===== src/rtl/pipeline_hazard_controller_pkg.sv =====
// Shared types for the pipeline hazard controller: sequencer states,
// per-stage stall/flush pair, register address type and the x0 constant.
package pipeline_hazard_controller_pkg;

  // Architectural register address (x0..x31).
  typedef logic [4:0] reg_addr_t;

  // Register x0 is hard-wired to zero and can never create a dependency.
  localparam reg_addr_t ZERO_REG = 5'd0;

  // Multi-cycle sequencer states. RUN encodes as 0 so a cleared state bus reads RUN.
  typedef enum logic [1:0] {
    RUN   = 2'd0,
    MULTI = 2'd1,
    MDONE = 2'd2
  } hazard_ctrl_state_e;

  // Per-stage control: stall holds the pipe register, flush emits a bubble.
  typedef struct packed {
    logic stall;
    logic flush;
  } stage_ctrl_t;

  // True when a decode source operand is read and names the execute destination.
  function automatic logic src_hit(input logic used, input reg_addr_t src, input reg_addr_t rd);
    return used && (src == rd);
  endfunction

endpackage


===== src/rtl/pipeline_hazard_controller_if.sv =====
// Bundle of pipeline status inputs and stage control outputs between the
// datapath (master) and the hazard controller (slave). The state field is a
// debug view of the multi-cycle sequencer.
//
// Handshake: purely level-based, no valid/ready pairing. mem_req qualifies
// mem_ready; an access completes in a cycle where both are high, and while
// mem_req is high with mem_ready low the whole pipeline is frozen.
interface pipeline_hazard_controller_if;
  import pipeline_hazard_controller_pkg::*;

  logic               dec_valid;
  reg_addr_t          dec_rs1_addr;
  reg_addr_t          dec_rs2_addr;
  logic               dec_use_rs1;
  logic               dec_use_rs2;
  logic               ex_valid;
  reg_addr_t          ex_rd_addr;
  logic               ex_is_load;
  logic               ex_multi_start;
  logic               ex_mispredict;
  logic               mem_req;
  logic               mem_ready;

  logic               fetch_stall;
  logic               fetch_flush;
  logic               dec_stall;
  logic               dec_flush;
  logic               ex_stall;
  logic               ex_flush;
  logic               mem_stall;
  logic               mem_flush;
  logic               multi_busy;
  logic               multi_done;
  hazard_ctrl_state_e state;

  modport master (
    output dec_valid, dec_rs1_addr, dec_rs2_addr, dec_use_rs1, dec_use_rs2,
    output ex_valid, ex_rd_addr, ex_is_load, ex_multi_start, ex_mispredict,
    output mem_req, mem_ready,
    input  fetch_stall, fetch_flush, dec_stall, dec_flush,
    input  ex_stall, ex_flush, mem_stall, mem_flush,
    input  multi_busy, multi_done, state
  );

  modport slave (
    input  dec_valid, dec_rs1_addr, dec_rs2_addr, dec_use_rs1, dec_use_rs2,
    input  ex_valid, ex_rd_addr, ex_is_load, ex_multi_start, ex_mispredict,
    input  mem_req, mem_ready,
    output fetch_stall, fetch_flush, dec_stall, dec_flush,
    output ex_stall, ex_flush, mem_stall, mem_flush,
    output multi_busy, multi_done, state
  );

endinterface


===== src/rtl/pipeline_hazard_controller_multicycle_sequencer.sv =====
// Multi-cycle execute sequencer: RUN/MULTI/MDONE FSM plus a down-counter.
// A start accepted in RUN stalls for MC_LATENCY cycles in total (start cycle
// plus MC_LATENCY-1 MULTI cycles), then spends one MDONE cycle advancing.
// The unit counts freely through memory waits; MDONE is held while memory waits.
module pipeline_hazard_controller_multicycle_sequencer
  import pipeline_hazard_controller_pkg::*;
#(
  parameter int MC_LATENCY = 4,
  parameter int CNT_W      = 4
) (
  input  logic               clk,
  input  logic               rst,
  input  logic               start,
  input  logic               memwait,
  output logic               busy,
  output logic               done,
  output logic               stall_req,
  output hazard_ctrl_state_e state
);

  hazard_ctrl_state_e state_q, state_d;
  logic [CNT_W-1:0]   cnt_q, cnt_d;

  // State and counter register; active-low synchronous reset abandons any op.
  always_ff @(posedge clk) begin
    if (!rst) begin
      state_q <= RUN;
      cnt_q   <= '0;
    end else begin
      state_q <= state_d;
      cnt_q   <= cnt_d;
    end
  end

  // Next state and counter value.
  always_comb begin
    state_d = state_q;
    cnt_d   = cnt_q;
    case (state_q)
      RUN: begin
        // A memory wait freezes execute, so the op is not launched until it clears.
        if (start && !memwait) begin
          cnt_d   = CNT_W'(MC_LATENCY - 1);
          state_d = (MC_LATENCY == 1) ? MDONE : MULTI;
        end
      end
      MULTI: begin
        cnt_d = cnt_q - CNT_W'(1);
        if (cnt_q == CNT_W'(1)) state_d = MDONE;
      end
      MDONE: begin
        if (!memwait) state_d = RUN;
      end
      default: state_d = RUN;
    endcase
  end

  // Outputs are forced low while reset is asserted.
  always_comb begin
    busy      = 1'b0;
    done      = 1'b0;
    stall_req = 1'b0;
    state     = RUN;
    if (rst) begin
      busy      = (state_q == MULTI);
      done      = (state_q == MDONE);
      stall_req = ((state_q == RUN) && start) || (state_q == MULTI);
      state     = state_q;
    end
  end

endmodule


===== src/rtl/pipeline_hazard_controller.sv =====
// Pipeline hazard controller: priority mux producing per-stage stall/flush
// for memory waits, multi-cycle execute ops, mispredicts and load-use hazards.
// Optional build macro PIPELINE_PERF_COUNTER_EN adds stall-cycle and
// flush-event counters as extra outputs.
module pipeline_hazard_controller
  import pipeline_hazard_controller_pkg::*;
#(
  parameter int MC_LATENCY = 4,
  parameter int CNT_W      = 4
) (
  input  logic                         clk,
  input  logic                         rst,
  pipeline_hazard_controller_if.slave  hz
`ifdef PIPELINE_PERF_COUNTER_EN
  ,
  output logic [31:0]                  perf_stall_cycles,
  output logic [31:0]                  perf_flush_events
`endif
);

  logic        memwait;
  logic        multi_start;
  logic        mispredict;
  logic        load_use;
  logic        seq_stall_req;
  logic        p3_win;
  stage_ctrl_t fetch_c, dec_c, ex_c, mem_c;

  assign memwait     = hz.mem_req & ~hz.mem_ready;
  assign multi_start = hz.ex_valid & hz.ex_multi_start;
  assign mispredict  = hz.ex_valid & hz.ex_mispredict;
  assign load_use    = hz.dec_valid & hz.ex_valid & hz.ex_is_load &
                       (hz.ex_rd_addr != ZERO_REG) &
                       (src_hit(hz.dec_use_rs1, hz.dec_rs1_addr, hz.ex_rd_addr) |
                        src_hit(hz.dec_use_rs2, hz.dec_rs2_addr, hz.ex_rd_addr));

  pipeline_hazard_controller_multicycle_sequencer #(
    .MC_LATENCY (MC_LATENCY),
    .CNT_W      (CNT_W)
  ) u_seq (
    .clk       (clk),
    .rst       (rst),
    .start     (multi_start),
    .memwait   (memwait),
    .busy      (hz.multi_busy),
    .done      (hz.multi_done),
    .stall_req (seq_stall_req),
    .state     (hz.state)
  );

  // Priority mux: memory wait, then multi-cycle op, then mispredict, then load-use.
  always_comb begin
    fetch_c = '0;
    dec_c   = '0;
    ex_c    = '0;
    mem_c   = '0;
    p3_win  = 1'b0;
    if (!rst) begin
      // everything held low during reset
    end else if (memwait) begin
      // Whole pipe frozen; mem emits a bubble to writeback. Execute-stage
      // requests are re-presented next cycle by the held instruction.
      fetch_c.stall = 1'b1;
      dec_c.stall   = 1'b1;
      ex_c.stall    = 1'b1;
      mem_c.stall   = 1'b1;
      mem_c.flush   = 1'b1;
    end else if (seq_stall_req) begin
      fetch_c.stall = 1'b1;
      dec_c.stall   = 1'b1;
      ex_c.stall    = 1'b1;
      ex_c.flush    = 1'b1;
    end else if (mispredict) begin
      // Squash the two younger instructions; any load-use match dies with them.
      fetch_c.flush = 1'b1;
      dec_c.flush   = 1'b1;
      p3_win        = 1'b1;
    end else if (load_use) begin
      fetch_c.stall = 1'b1;
      dec_c.stall   = 1'b1;
      dec_c.flush   = 1'b1;
    end
  end

  assign hz.fetch_stall = fetch_c.stall;
  assign hz.fetch_flush = fetch_c.flush;
  assign hz.dec_stall   = dec_c.stall;
  assign hz.dec_flush   = dec_c.flush;
  assign hz.ex_stall    = ex_c.stall;
  assign hz.ex_flush    = ex_c.flush;
  assign hz.mem_stall   = mem_c.stall;
  assign hz.mem_flush   = mem_c.flush;

`ifdef PIPELINE_PERF_COUNTER_EN
  logic [31:0] stall_cnt_q;
  logic [31:0] flush_cnt_q;

  // Free-running wrap-around counters of stalled cycles and mispredict flushes.
  always_ff @(posedge clk) begin
    if (!rst) begin
      stall_cnt_q <= '0;
      flush_cnt_q <= '0;
    end else begin
      if (fetch_c.stall) stall_cnt_q <= stall_cnt_q + 32'd1;
      if (p3_win)        flush_cnt_q <= flush_cnt_q + 32'd1;
    end
  end

  assign perf_stall_cycles = rst ? stall_cnt_q : 32'd0;
  assign perf_flush_events = rst ? flush_cnt_q : 32'd0;
`endif

endmodule


===== src/flat_wrapper.sv =====
// flat-port wrapper written by rule: the top's interface ports become plain ports
module pipeline_hazard_controller_flat import pipeline_hazard_controller_pkg::*;
#(
  parameter int MC_LATENCY = 4,
  parameter int CNT_W      = 4
)
  (clk, rst, hz_dec_valid, hz_dec_rs1_addr, hz_dec_rs2_addr, hz_dec_use_rs1, hz_dec_use_rs2, hz_ex_valid, hz_ex_rd_addr, hz_ex_is_load, hz_ex_multi_start, hz_ex_mispredict, hz_mem_req, hz_mem_ready, hz_fetch_stall, hz_fetch_flush, hz_dec_stall, hz_dec_flush, hz_ex_stall, hz_ex_flush, hz_mem_stall, hz_mem_flush, hz_multi_busy, hz_multi_done, hz_state);
  pipeline_hazard_controller_if hz_i ();
  input  logic clk;
  input  logic rst;
  input wire logic [$bits(hz_i.dec_valid)-1:0] hz_dec_valid;
  input wire logic [$bits(hz_i.dec_rs1_addr)-1:0] hz_dec_rs1_addr;
  input wire logic [$bits(hz_i.dec_rs2_addr)-1:0] hz_dec_rs2_addr;
  input wire logic [$bits(hz_i.dec_use_rs1)-1:0] hz_dec_use_rs1;
  input wire logic [$bits(hz_i.dec_use_rs2)-1:0] hz_dec_use_rs2;
  input wire logic [$bits(hz_i.ex_valid)-1:0] hz_ex_valid;
  input wire logic [$bits(hz_i.ex_rd_addr)-1:0] hz_ex_rd_addr;
  input wire logic [$bits(hz_i.ex_is_load)-1:0] hz_ex_is_load;
  input wire logic [$bits(hz_i.ex_multi_start)-1:0] hz_ex_multi_start;
  input wire logic [$bits(hz_i.ex_mispredict)-1:0] hz_ex_mispredict;
  input wire logic [$bits(hz_i.mem_req)-1:0] hz_mem_req;
  input wire logic [$bits(hz_i.mem_ready)-1:0] hz_mem_ready;
  output wire logic [$bits(hz_i.fetch_stall)-1:0] hz_fetch_stall;
  output wire logic [$bits(hz_i.fetch_flush)-1:0] hz_fetch_flush;
  output wire logic [$bits(hz_i.dec_stall)-1:0] hz_dec_stall;
  output wire logic [$bits(hz_i.dec_flush)-1:0] hz_dec_flush;
  output wire logic [$bits(hz_i.ex_stall)-1:0] hz_ex_stall;
  output wire logic [$bits(hz_i.ex_flush)-1:0] hz_ex_flush;
  output wire logic [$bits(hz_i.mem_stall)-1:0] hz_mem_stall;
  output wire logic [$bits(hz_i.mem_flush)-1:0] hz_mem_flush;
  output wire logic [$bits(hz_i.multi_busy)-1:0] hz_multi_busy;
  output wire logic [$bits(hz_i.multi_done)-1:0] hz_multi_done;
  output wire logic [$bits(hz_i.state)-1:0] hz_state;
  assign hz_i.dec_valid = hz_dec_valid;
  assign hz_i.dec_rs1_addr = hz_dec_rs1_addr;
  assign hz_i.dec_rs2_addr = hz_dec_rs2_addr;
  assign hz_i.dec_use_rs1 = hz_dec_use_rs1;
  assign hz_i.dec_use_rs2 = hz_dec_use_rs2;
  assign hz_i.ex_valid = hz_ex_valid;
  assign hz_i.ex_rd_addr = hz_ex_rd_addr;
  assign hz_i.ex_is_load = hz_ex_is_load;
  assign hz_i.ex_multi_start = hz_ex_multi_start;
  assign hz_i.ex_mispredict = hz_ex_mispredict;
  assign hz_i.mem_req = hz_mem_req;
  assign hz_i.mem_ready = hz_mem_ready;
  assign hz_fetch_stall = hz_i.fetch_stall;
  assign hz_fetch_flush = hz_i.fetch_flush;
  assign hz_dec_stall = hz_i.dec_stall;
  assign hz_dec_flush = hz_i.dec_flush;
  assign hz_ex_stall = hz_i.ex_stall;
  assign hz_ex_flush = hz_i.ex_flush;
  assign hz_mem_stall = hz_i.mem_stall;
  assign hz_mem_flush = hz_i.mem_flush;
  assign hz_multi_busy = hz_i.multi_busy;
  assign hz_multi_done = hz_i.multi_done;
  assign hz_state = hz_i.state;
  pipeline_hazard_controller #(.MC_LATENCY(MC_LATENCY), .CNT_W(CNT_W)) u_core (.clk(clk), .rst(rst), .hz(hz_i));
endmodule

===== config.mk =====
export PLATFORM = ihp-sg13g2
export DESIGN_NAME = pipeline_hazard_controller_flat
export DESIGN_NICKNAME = d
export VERILOG_FILES = /design/src/rtl/pipeline_hazard_controller_pkg.sv /design/src/rtl/pipeline_hazard_controller_if.sv /design/src/rtl/pipeline_hazard_controller_multicycle_sequencer.sv /design/src/rtl/pipeline_hazard_controller.sv /design/src/flat_wrapper.sv
export SDC_FILE = /design/constraint.sdc
export NUM_CORES = 1
export LEC_CHECK = 0
export BUFFER_PORTS_ARGS = -buffer_cell sg13g2_buf_1
export CAP_MARGIN = 20
export CORE_MARGIN = 17
export CORE_UTILIZATION = 25
export DETAILED_ROUTE_END_ITERATION = 12
export GPL_TIMING_DRIVEN = 0
export PLACE_DENSITY = 0.5
export SLEW_MARGIN = 10
export SYNTH_ARGS = -nofsm -noshare
export SYNTH_HDL_FRONTEND = slang
export SYNTH_SLANG_ARGS = --single-unit

===== constraint.sdc =====
create_clock -name clk -period 0.9 [get_ports clk]
set_input_delay 0.18 -clock clk [delete_from_list [all_inputs] [get_ports clk]]
set_output_delay 0.18 -clock clk [all_outputs]
set_load 0.02 [all_outputs]

==> results of run 1 <==
state kept, by name (all words and copies together) (netlist names):
name / count
u_core.u_seq.cnt_q: 4
u_core.u_seq.state_q: 2
per-stage QoR:
step	instance area, µm²	total power (W)	TNS (ps)	setup WS [ps]
5_1_grt	1710	0.000808	-1410	-322
4_1_cts	1630	0.000747	-817	-213
2_1_floorplan	1040	0.000502	-253	-192
3_5_place_dp	1320	0.000566	-1730	-341
3_3_place_gp	1310	0.000563	-1540	-328
6_report	1710	0.000767	-799	-225
kinds of logic after synthesis:
group | Yosys count | share of synthesized area [%]
buffers and inverters | 8 | 5.61
XOR/XNOR | 10 | 14.5
flip-flops | 6 | 29.3
AO/OA/AOI/OAI | 15 | 15.9
AND/OR/NAND/NOR | 34 | 32.2
other | 1 | 0.723
multiplexers | 1 | 1.81
Yosys cell counts (3+ instances only):
| master | instances | area, µm² |
|---|---|---|
| nor2_1 | 6 | 43.5 |
| a21oi_1 | 4 | 36.3 |
| o21ai_1 | 5 | 45.4 |
| and2_1 | 5 | 45.4 |
| nand2_1 | 4 | 29.0 |
| xor2_1 | 8 | 116 |
| nor4_1 | 3 | 32.7 |
| inv_1 | 5 | 27.2 |
| nor2b_1 | 3 | 27.2 |
| dfrbpq_1 | 6 | 294 |
| nand2b_1 | 3 | 27.2 |
| nor3_1 | 3 | 27.2 |
where the power goes:
part | internal, W | switching, W
Combinational | 0.000139 | 0.000104
Sequential | 0.000383 | 0.0000140
Clock | 0.0000655 | 0.0000613
Total | 0.000588 | 0.000179
what timing repair did:
action	in CTS	in global routing
resized for setup	37	17
endpoints found under the setup margin	17	12
setup buffers	5	6
pin swaps	12	7
hold endpoints to repair	0	0
final cells by class:
type | instances | area [µm²]
fillers | 258 | 2100
multi-input cells | 60 | 689
flip-flops and latches | 6 | 298
clock buffers | 3 | 27.2
tie cells | 6 | 43.5
repair buffers | 46 | 599
plain buffers | 2 | 16.3
inverters | 5 | 32.7
worst max-delay path by stage:
stage | start | end | slack [ps] | cells after the start
6_report | hz_ex_rd_addr[0] | hz_fetch_stall | -220 | 8
5_1_grt | hz_dec_rs2_addr[3] | hz_fetch_stall | -320 | 8
3_3_place_gp | rst | hz_fetch_stall | -330 | 8
4_1_cts | hz_dec_rs2_addr[2] | hz_fetch_stall | -210 | 8
2_1_floorplan | hz_ex_multi_start | hz_fetch_stall | -190 | 5
3_5_place_dp | hz_ex_rd_addr[3] | hz_fetch_stall | -340 | 8
layer usage:
layer,wire length [µm],global-route usage (%)
Metal2,1550,10.6
Metal3,1280,6.99
Metal4,11,0
Metal5,0,0
critical path: stages:
cell	delay, ps
buf_8	60
xor2_1	110
nor4_2	140
a22oi_1	110
nand3b_1	130
nand2b_1	70
buf_2	90
buf_8	70
==> results.md, run 1 <==
* Status: finished, violations left
* Failing checks: negative setup slack
* Wire per inst at 22.2 µm
* Setup slack, reg-to-reg at 70 ps
* Synth warn at 1
* Detailed placement HPWL at 2120 µm
* RePlAce Congestion at 0.546
* Total global routing overflow at 0
* Largest net degree at the start of global routing at 9
* Slew HR at 92.6%
* Number of tapcells at 0
* Worst Path Max Fanout at 3
* Post-route setup slack at -225 ps
* Worst vdd ir at 2.61 mV
* Slew Limit Fails at 0
* Post-synthesis sequential area ratio at 29.3%
* CP arrival at 940 ps
* Area grow syn2layout at 70.0%
* Layout Cells excl Fill at 128
* Clk root buf: buf_2
* Synth Flop Type: dfrbpq_1
* First-pass GRT wire length at 4310 µm
* Die height at 97.4 µm
* Hold wc startpoint: rst
* Final period util at 125%
* Via density at 4.99
* Global Route Usage Sum at 4.28%
* PortBufs at 37
* Mapped Cells at 75
* Vias in the first global route at 679
* R2r startpoint: u_core.u_seq.state_q[1]
* Routed wire length at 2840 µm
* Hold Path Class: input pin to register
* Flops & latches, synth at 6
* WHS Endpoint: u_core.u_seq.cnt_q[0]
* Via count at 639
* Initial antenna violation count at 0
* Placement Rows at 16
* Clock transition at path regs at 40 ps
* Worst EP required at 720 ps
* Iteration-0 DRC Markers at 55
* Maximum clock path buffer count at 2
* MaxCap Viol Count at 0
* Syn Area/Cell at 13.4 µm²
* # DRC at 0
* Mapped Area at 1000 µm²
* Maximum clock frequency at 889 MHz
* Commonest non-fill, non-tap cell in the layout: buf_1
* Worst-Margin Slew at 186 ps
* Starting Density at 26.4%
* Hold bufs inserted after CTS at 0
* PD cells at 450 nW/µm²
* Final nets at 156
* Clock sink total at 6
* CORE AREA at 3800 µm²
* Die X at 97.4 µm
* Share of cells above drive strength 1 at 28.9%
* Clock skew at 0.286 ps
* Crit end category: output port
* Number of antenna-violating nets in the routed design at 0
* # diodes at 0
* Crit Path Class: input pin to output port
* Final setup vio count at 8
* TritonCTS Buffers at 3
* Most frequent cells in the layout: 28 x buf_1, 11 x buf_2, 8 x xor2_1, 8 x buf_8, 6 x tiehi
* Yosys cell types at 27
* CTS tree: built
* Static Leak at 141 nW
* IO Count at 38
* Worst R2R Path Depth at 5
* DRT Pass-1 Iters at 4
* Fin crit period at 1120 ps
* Die area at 9480 µm²
* Worst skew pair latency at 140 ps
* Final core occ at 44.8%
* RSZ-0062 raised after global routing: yes
* Final hold vios at 0
* Hold_ws at 215 ps
* RR Endpoint: u_core.u_seq.cnt_q[2]
* Max-fanout violation count at 0
* Hold Path Stages at 3
* Startpoint types: input pin
* Dpl cells at 119
* H-Tree Level Count at 1
Power figures use the tool's default switching activity.
==> run 2, diff against run 1 <==
--- a/config.mk
+++ b/config.mk
@@ -9,6 +9,7 @@
 export CAP_MARGIN = 20
 export CORE_MARGIN = 17
 export CORE_UTILIZATION = 25
+export CTS_BUF_LIST = sg13g2_buf_16
 export DETAILED_ROUTE_END_ITERATION = 12
 export GPL_TIMING_DRIVEN = 0
 export PLACE_DENSITY = 0.5
==> results.md, run 2 (synthesis results as in run 1) <==
* Status: finished, violations left (unchanged)
* Failing checks: negative setup slack (unchanged)
* Routed wire length at 2740 µm (was 2840 µm)
* Hold wc startpoint: rst (unchanged)
* Maximum clock path buffer count at 2 (unchanged)
* Placement Rows at 16 (unchanged)
* Vias in the first global route at 679 (unchanged)
* Starting Density at 26.4% (unchanged)
* Fin crit period at 1120 ps (about the same)
* Die height at 97.4 µm (unchanged)
* Via density at 5.00 (was 4.99)
* Final setup vio count at 5 (was 8)
* Overall power at 0.00123 W (was 0.000767 W)
* DRT Pass-1 Iters at 3 (was 4)
* RePlAce Congestion at 0.546 (unchanged)
* Most frequent cells in the layout: 28 x buf_1, 10 x buf_8, 8 x xor2_1 (was 28 x buf_1, 11 x buf_2, 8 x xor2_1, 8 x buf_8, 6 x tiehi)
* Detailed placement HPWL at 2120 µm (unchanged)
* Iteration-0 DRC Markers at 40 (was 55)
* Setup TNS at -641 ps (was -799 ps)
* PD cells at 669 nW/µm² (was 450 nW/µm²)
* Final period util at 125% (about the same)
* WHS Endpoint: u_core.u_seq.state_q[1] (was u_core.u_seq.cnt_q[0])
* Die area at 9480 µm² (unchanged)
* Hold bufs inserted after CTS at 0 (unchanged)
* PortBufs at 37 (unchanged)
* Max-fanout violation count at 0 (unchanged)
* # diodes at 0 (unchanged)
* MaxCap Viol Count at 0 (unchanged)
* CP max stage delay at 140 ps (about the same)
* Via count at 640 (was 639)
* Largest net degree at the start of global routing at 9 (unchanged)
* Slew Limit Fails at 0 (unchanged)
* Largest regs: u_core.u_seq.cnt_q (4), u_core.u_seq.state_q (2) (unchanged)
* Worst vdd ir at 3.10 mV (was 2.61 mV)
* Final nets at 156 (unchanged)
* Number of antenna-violating nets in the routed design at 0 (unchanged)
* Startpoint types: input pin (unchanged)
* R2r startpoint: u_core.u_seq.state_q[1] (unchanged)
* Global Route Usage Sum at 4.04% (was 4.28%)
* Crit Path Class: input pin to output port (unchanged)
* Worst EP required at 720 ps (about the same)
* Share of cells above drive strength 1 at 29.7% (was 28.9%)
* Worst R2R Path Depth at 5 (unchanged)
* CTS tree: built (unchanged)
* Total global routing overflow at 0 (unchanged)
* Max reg flops at 4 (unchanged)
* Static Leak at 138 nW (was 141 nW)
* TritonCTS Buffers at 3 (unchanged)
* Crit end category: output port (unchanged)
* Clock transition at path regs at 20 ps (was 40 ps)
* Area grow syn2layout at 84.1% (was 70.0%)
* Worst Path Max Fanout at 3 (unchanged)
* Setup slack, reg-to-reg at 100 ps (was 70 ps)
* CORE AREA at 3800 µm² (unchanged)
* Clock skew at 0.314 ps (was 0.286 ps)
* RSZ-0062 raised after global routing: yes (unchanged)
* Slew HR at 92.6% (about the same)
* Largest Register: u_core.u_seq.cnt_q (unchanged)
* Die X at 97.4 µm (unchanged)
* Clk root buf: buf_16 (was buf_2)
* First-pass GRT wire length at 4160 µm (was 4310 µm)
* Final hold vios at 0 (unchanged)
* Hold Path Stages at 3 (unchanged)
* # DRC at 0 (unchanged)
* CP max-delay cell: nor4_2 (unchanged)
* Cell mode on critical path: buf_8 (unchanged)
* Worst-Margin Slew at 186 ps (about the same)
* IO Count at 38 (unchanged)
* H-Tree Level Count at 1 (unchanged)
* Maximum clock frequency at 889 MHz (about the same)
* Commonest non-fill, non-tap cell in the layout: buf_1 (unchanged)
* Post-route setup slack at -224 ps (was -225 ps)
* CP arrival at 940 ps (about the same)
* Number of tapcells at 0 (unchanged)
* Crit-path cells: buf_8 -> xor2_1 -> nor4_2 -> a22oi_1 -> nand3b_1 -> nand2b_1 -> buf_2 -> buf_8 (unchanged)
* Clock sink total at 6 (unchanged)
* RR Endpoint: u_core.u_seq.cnt_q[2] (unchanged)
* Wire per inst at 21.4 µm (was 22.2 µm)
* Hold Path Class: input pin to register (unchanged)
* Initial antenna violation count at 0 (unchanged)
* Worst skew pair latency at 120 ps (was 140 ps)
* Final core occ at 48.6% (was 44.8%)
-- run 2: metrics by stage --
stage	hold WS, ps	setup slack [ps]	area (µm²)	instances
CTS	275	-213	1720	126
global route	236	-305	1850	128
global placement	325	-328	1310	117
floorplan	267	-192	1040	80
detailed placement	327	-341	1320	119
finish	232	-224	1850	128
-- run 2: how the worst max path moves through the flow --
stage | endpoint | cells after the start | start
6_report | hz_fetch_stall | 8 | hz_ex_rd_addr[0]
5_1_grt | hz_fetch_stall | 8 | hz_dec_rs2_addr[3]
4_1_cts | hz_fetch_stall | 8 | hz_dec_rs2_addr[2]
3_5_place_dp | hz_fetch_stall | 8 | hz_ex_rd_addr[3]
3_3_place_gp | hz_fetch_stall | 8 | rst
2_1_floorplan | hz_fetch_stall | 5 | hz_ex_multi_start
-- run 2: routing by layer --
metal	track usage [%]	share of wire, %	vias to the layer above	wire length (µm)
Metal1	-	-	362	-
Metal2	9.59	54	275	1470
Metal3	6.87	46	3	1260
Metal4	0	0.37	0	10
Metal5	0	0	-	0
-- run 2: cell type report --
cell class | instances | area [µm²]
buffer | 2 | 16.3
clock buffer | 3 | 136
fill | 240 | 1960
inverter | 5 | 39.9
multi-input combinational | 60 | 691
sequential | 6 | 298
tie | 6 | 43.5
timing repair buffer | 46 | 622
-- run 2: what timing repair did --
| action | 4_1_cts | 5_1_grt |
|---|---|---|
| resized for setup | 35 | 22 |
| setup endpoints to repair | 16 | 10 |
| endpoints found under the hold margin | 0 | 0 |
| setup buffers | 5 | 6 |
| pin swaps | 12 | 9 |
-- run 2: report_power, final --
group	internal, W	switching, W	total (W)
registers	0.000385	0.0000137	0.000399
logic	0.000146	0.000104	0.000249
clock network	0.000483	0.000103	0.000587
-- run 2: worst max-delay path, delay by kind of cell --
kind | cells | cell delay [ps]
xor gates and xnor gates | 1 | 110
and+or+nand+nor | 3 | 320
buffers and inverters | 3 | 230
AOI/OAI and AO/OA | 1 | 110
==> run 3, diff against run 2 <==
--- a/config.mk
+++ b/config.mk
@@ -5,6 +5,7 @@
 export SDC_FILE = /design/constraint.sdc
 export NUM_CORES = 1
 export LEC_CHECK = 0
+export ABC_AREA = 1
 export BUFFER_PORTS_ARGS = -buffer_cell sg13g2_buf_1
 export CAP_MARGIN = 20
 export CORE_MARGIN = 17
@@ -12,8 +13,8 @@
 export CTS_BUF_LIST = sg13g2_buf_16
 export DETAILED_ROUTE_END_ITERATION = 12
 export GPL_TIMING_DRIVEN = 0
-export PLACE_DENSITY = 0.5
-export SLEW_MARGIN = 10
+export PLACE_DENSITY = 0.49
+export SLEW_MARGIN = 20
 export SYNTH_ARGS = -nofsm -noshare
 export SYNTH_HDL_FRONTEND = slang
 export SYNTH_SLANG_ARGS = --single-unit
==> results.md, run 3 <==
* Final hold vios at 0 (unchanged)
* Detailed placement HPWL at 2330 µm (was 2120 µm)
* CORE AREA at 3920 µm² (was 3800 µm²)
* Max reg flops at 4 (unchanged)
* Hold_ws at 313 ps (was 232 ps)
* Worst vdd ir at 4.60 mV (was 3.10 mV)
* Wire length on Metal2 at 1580 µm (was 1470 µm)
* RSZ-0062 raised after global routing: yes (unchanged)
* TritonCTS Buffers at 3 (unchanged)
* Clk root buf: buf_16 (unchanged)
* Largest regs: u_core.u_seq.cnt_q (4), u_core.u_seq.state_q (2) (unchanged)
* Most frequent cells after synthesis: 26 x nand2_1, 16 x inv_1, 16 x nor2_1 (was 8 x xor2_1, 6 x dfrbpq_1, 6 x nor2_1)
* Fin crit period at 1090 ps (was 1120 ps)
* PortBufs at 37 (unchanged)
* Area grow syn2layout at 69.7% (was 84.1%)
* Final period util at 121% (was 125%)
* Top post-synthesis cells by area: dfrbpq_1 28%, nand2_1 18%, nor2_1 11% (was dfrbpq_1 29%, xor2_1 12%, and2_1 4.5%)
* Final setup vio count at 6 (was 5)
* MaxCap Viol Count at 0 (unchanged)
* Largest Register: u_core.u_seq.cnt_q (unchanged)
* Layout Cells excl Fill at 154 (was 128)
* Clock skew at 0.386 ps (was 0.314 ps)
* Mapped Cells at 101 (was 75)
* RePlAce Congestion at 0.575 (was 0.546)
* First-pass GRT wire length at 4720 µm (was 4160 µm)
* Total global routing overflow at 0 (unchanged)
* Slew Limit Fails at 0 (unchanged)
* Share of cells above drive strength 1 at 29.2% (was 29.7%)
* Status: finished, violations left (unchanged)
* Wire per inst at 18.7 µm (was 21.4 µm)
* Number of tapcells at 0 (unchanged)
* Starting Density at 27.0% (was 26.4%)
* RR Endpoint: u_core.u_seq.state_q[1] (was u_core.u_seq.cnt_q[2])
* Setup slack, reg-to-reg at 90 ps (was 100 ps)
* Commonest non-fill, non-tap cell in the layout: buf_1 (unchanged)
* CTS tree: built (unchanged)
* Startpoint types: input pin (unchanged)
* Post-route setup slack at -188 ps (was -224 ps)
* PD cells at 662 nW/µm² (was 669 nW/µm²)
* Synth warn at 1 (unchanged)
* DRT Pass-1 Iters at 4 (was 3)
* Area share of the largest cell type after synthesis at 27.7% (was 29.3%)
* Via density at 4.89 (was 5.00)
* Hold bufs inserted after CTS at 0 (unchanged)
* Max-fanout violation count at 0 (unchanged)
* Slew HR at 94.3% (was 92.6%)
* Clock sink total at 6 (unchanged)
* Syn Area/Cell at 10.5 µm² (was 13.4 µm²)
* IO Count at 38 (unchanged)
* Via count at 753 (was 640)
* Iteration-0 DRC Markers at 33 (was 40)
* R2r startpoint: u_core.u_seq.state_q[0] (was u_core.u_seq.state_q[1])
* Static Leak at 141 nW (was 138 nW)
* H-Tree Level Count at 1 (unchanged)
* Dpl cells at 143 (was 119)
* Most frequent cell after synthesis: nand2_1 (was xor2_1)
* Global Route Usage Sum at 4.46% (was 4.04%)
* Critical Path Source: hz_dec_rs1_addr[2] (was hz_ex_rd_addr[0])
* Initial antenna violation count at 0 (unchanged)
* Routed wire length at 2880 µm (was 2740 µm)
* Hold Path Class: input pin to register (unchanged)
* Maximum clock path buffer count at 2 (unchanged)
* Routed wl Metal3 at 1190 µm (was 1260 µm)
* Crit end category: output port (unchanged)
* Hold Path Stages at 3 (unchanged)
* Placement Rows at 16 (unchanged)
* CP arrival at 910 ps (was 940 ps)
* Yosys cell types at 21 (was 27)
* Mapped Area at 1060 µm² (was 1000 µm²)
* Final nets at 182 (was 156)
* Maximum clock frequency at 919 MHz (was 889 MHz)
* # diodes at 0 (unchanged)
* # DRC at 0 (unchanged)
* Clock transition at path regs at 20 ps (about the same)
* Most frequent cells in the layout: 30 x buf_1, 19 x nand2_1, 13 x nor2_1 (was 28 x buf_1, 10 x buf_8, 8 x xor2_1)
* Worst skew pair latency at 120 ps (about the same)
* WHS Endpoint: u_core.u_seq.cnt_q[0] (was u_core.u_seq.state_q[1])
* Failing checks: negative setup slack (unchanged)
* Die height at 99.1 µm (was 97.4 µm)
* Die area at 9820 µm² (was 9480 µm²)
* Metal4 WL at 113 µm (was 10 µm)
* Worst EP required at 720 ps (about the same)
* Hold wc startpoint: rst (unchanged)
* Number of antenna-violating nets in the routed design at 0 (unchanged)
* Synth Flop Type: dfrbpq_1 (unchanged)
* Worst R2R Path Depth at 5 (unchanged)
* Largest net degree at the start of global routing at 7 (was 9)
* Flops & latches, synth at 6 (unchanged)
* Die X at 99.1 µm (was 97.4 µm)
* Yosys top cell by area: dfrbpq_1 (unchanged)
* Worst Path Max Fanout at 2 (was 3)
* Post-synthesis sequential area ratio at 27.7% (was 29.3%)
* Worst-Margin Slew at 142 ps (was 186 ps)
* Vias in the first global route at 811 (was 679)
* Crit Path Class: input pin to output port (unchanged)
## run 3: routing by layer
metal | track usage [%] | vias up | share of wire, %
Metal5 | 0 | - | 0
Metal4 | 0.605 | 0 | 3.9
Metal3 | 6.68 | 20 | 41
Metal2 | 11.2 | 312 | 55
Metal1 | - | 421 | -
## run 3: critical path, cell delays in order
cell	delay, ps
buf_1	60
xor2_1	100
nor2_1	70
nand3_1	100
nand2_2	50
nand3_1	80
a21oi_2	90
buf_2	90
buf_8	70
## run 3: how the worst max path moves through the flow
stage / to / slack (ps) / depth (start not counted)
2_1_floorplan: hz_fetch_stall / -70 / 8
3_3_place_gp: hz_fetch_stall / -290 / 10
3_5_place_dp: hz_fetch_stall / -300 / 10
4_1_cts: hz_fetch_stall / -190 / 10
5_1_grt: hz_fetch_stall / -250 / 11
6_report: hz_fetch_stall / -190 / 9
## run 3: layout make-up
class                      count  area (µm²)
tie                            6        43.5
multi-input combinational     75         717
timing repair buffer          45         479
sequential                     6         298
fill                         267        2120
buffer                         2        16.3
inverter                      17         109
clock buffer                   3         136
## run 3: cells by family (layout without fill, tap and decap cells)
logic type	Yosys count	after routing	share of synthesized area, %
DFF	6	6	27.7
xor gates and xnor gates	5	5	6.85
other	1	6	0.685
AOI/OAI and AO/OA	13	13	12.3
buffers and inverters	19	67	10.3
and+or+nand+nor	57	57	42.1
## run 3: where the power goes
part / switching, W / internal, W
combinational: 0.000108 / 0.000105
sequential: 0.0000106 / 0.000386
clock: 0.0000975 / 0.000483
total: 0.000216 / 0.000973
## run 3: what timing repair did
action                     CTS  global route
setup endpoints to repair    7            14
setup buffers               11             1
hold endpoints to repair     0             0
gates resized for setup     27            20
pin swaps                   12            13
## run 3: metrics by stage
| step | TNS [ps] | util, % | setup WS, ps | area (µm²) | total power [W] |
|---|---|---|---|---|---|
| CTS | -575 | 43.7 | -193 | 1710 | 0.00118 |
| floorplan | -72.9 | - | -72.9 | 1100 | 0.000491 |
| global placement | -951 | 35.0 | -286 | 1370 | 0.000551 |
| global route | -1080 | 45.9 | -253 | 1800 | 0.00124 |
| detailed placement | -932 | 35.0 | -302 | 1370 | 0.000554 |
| finish | -636 | 45.9 | -188 | 1800 | 0.00119 |
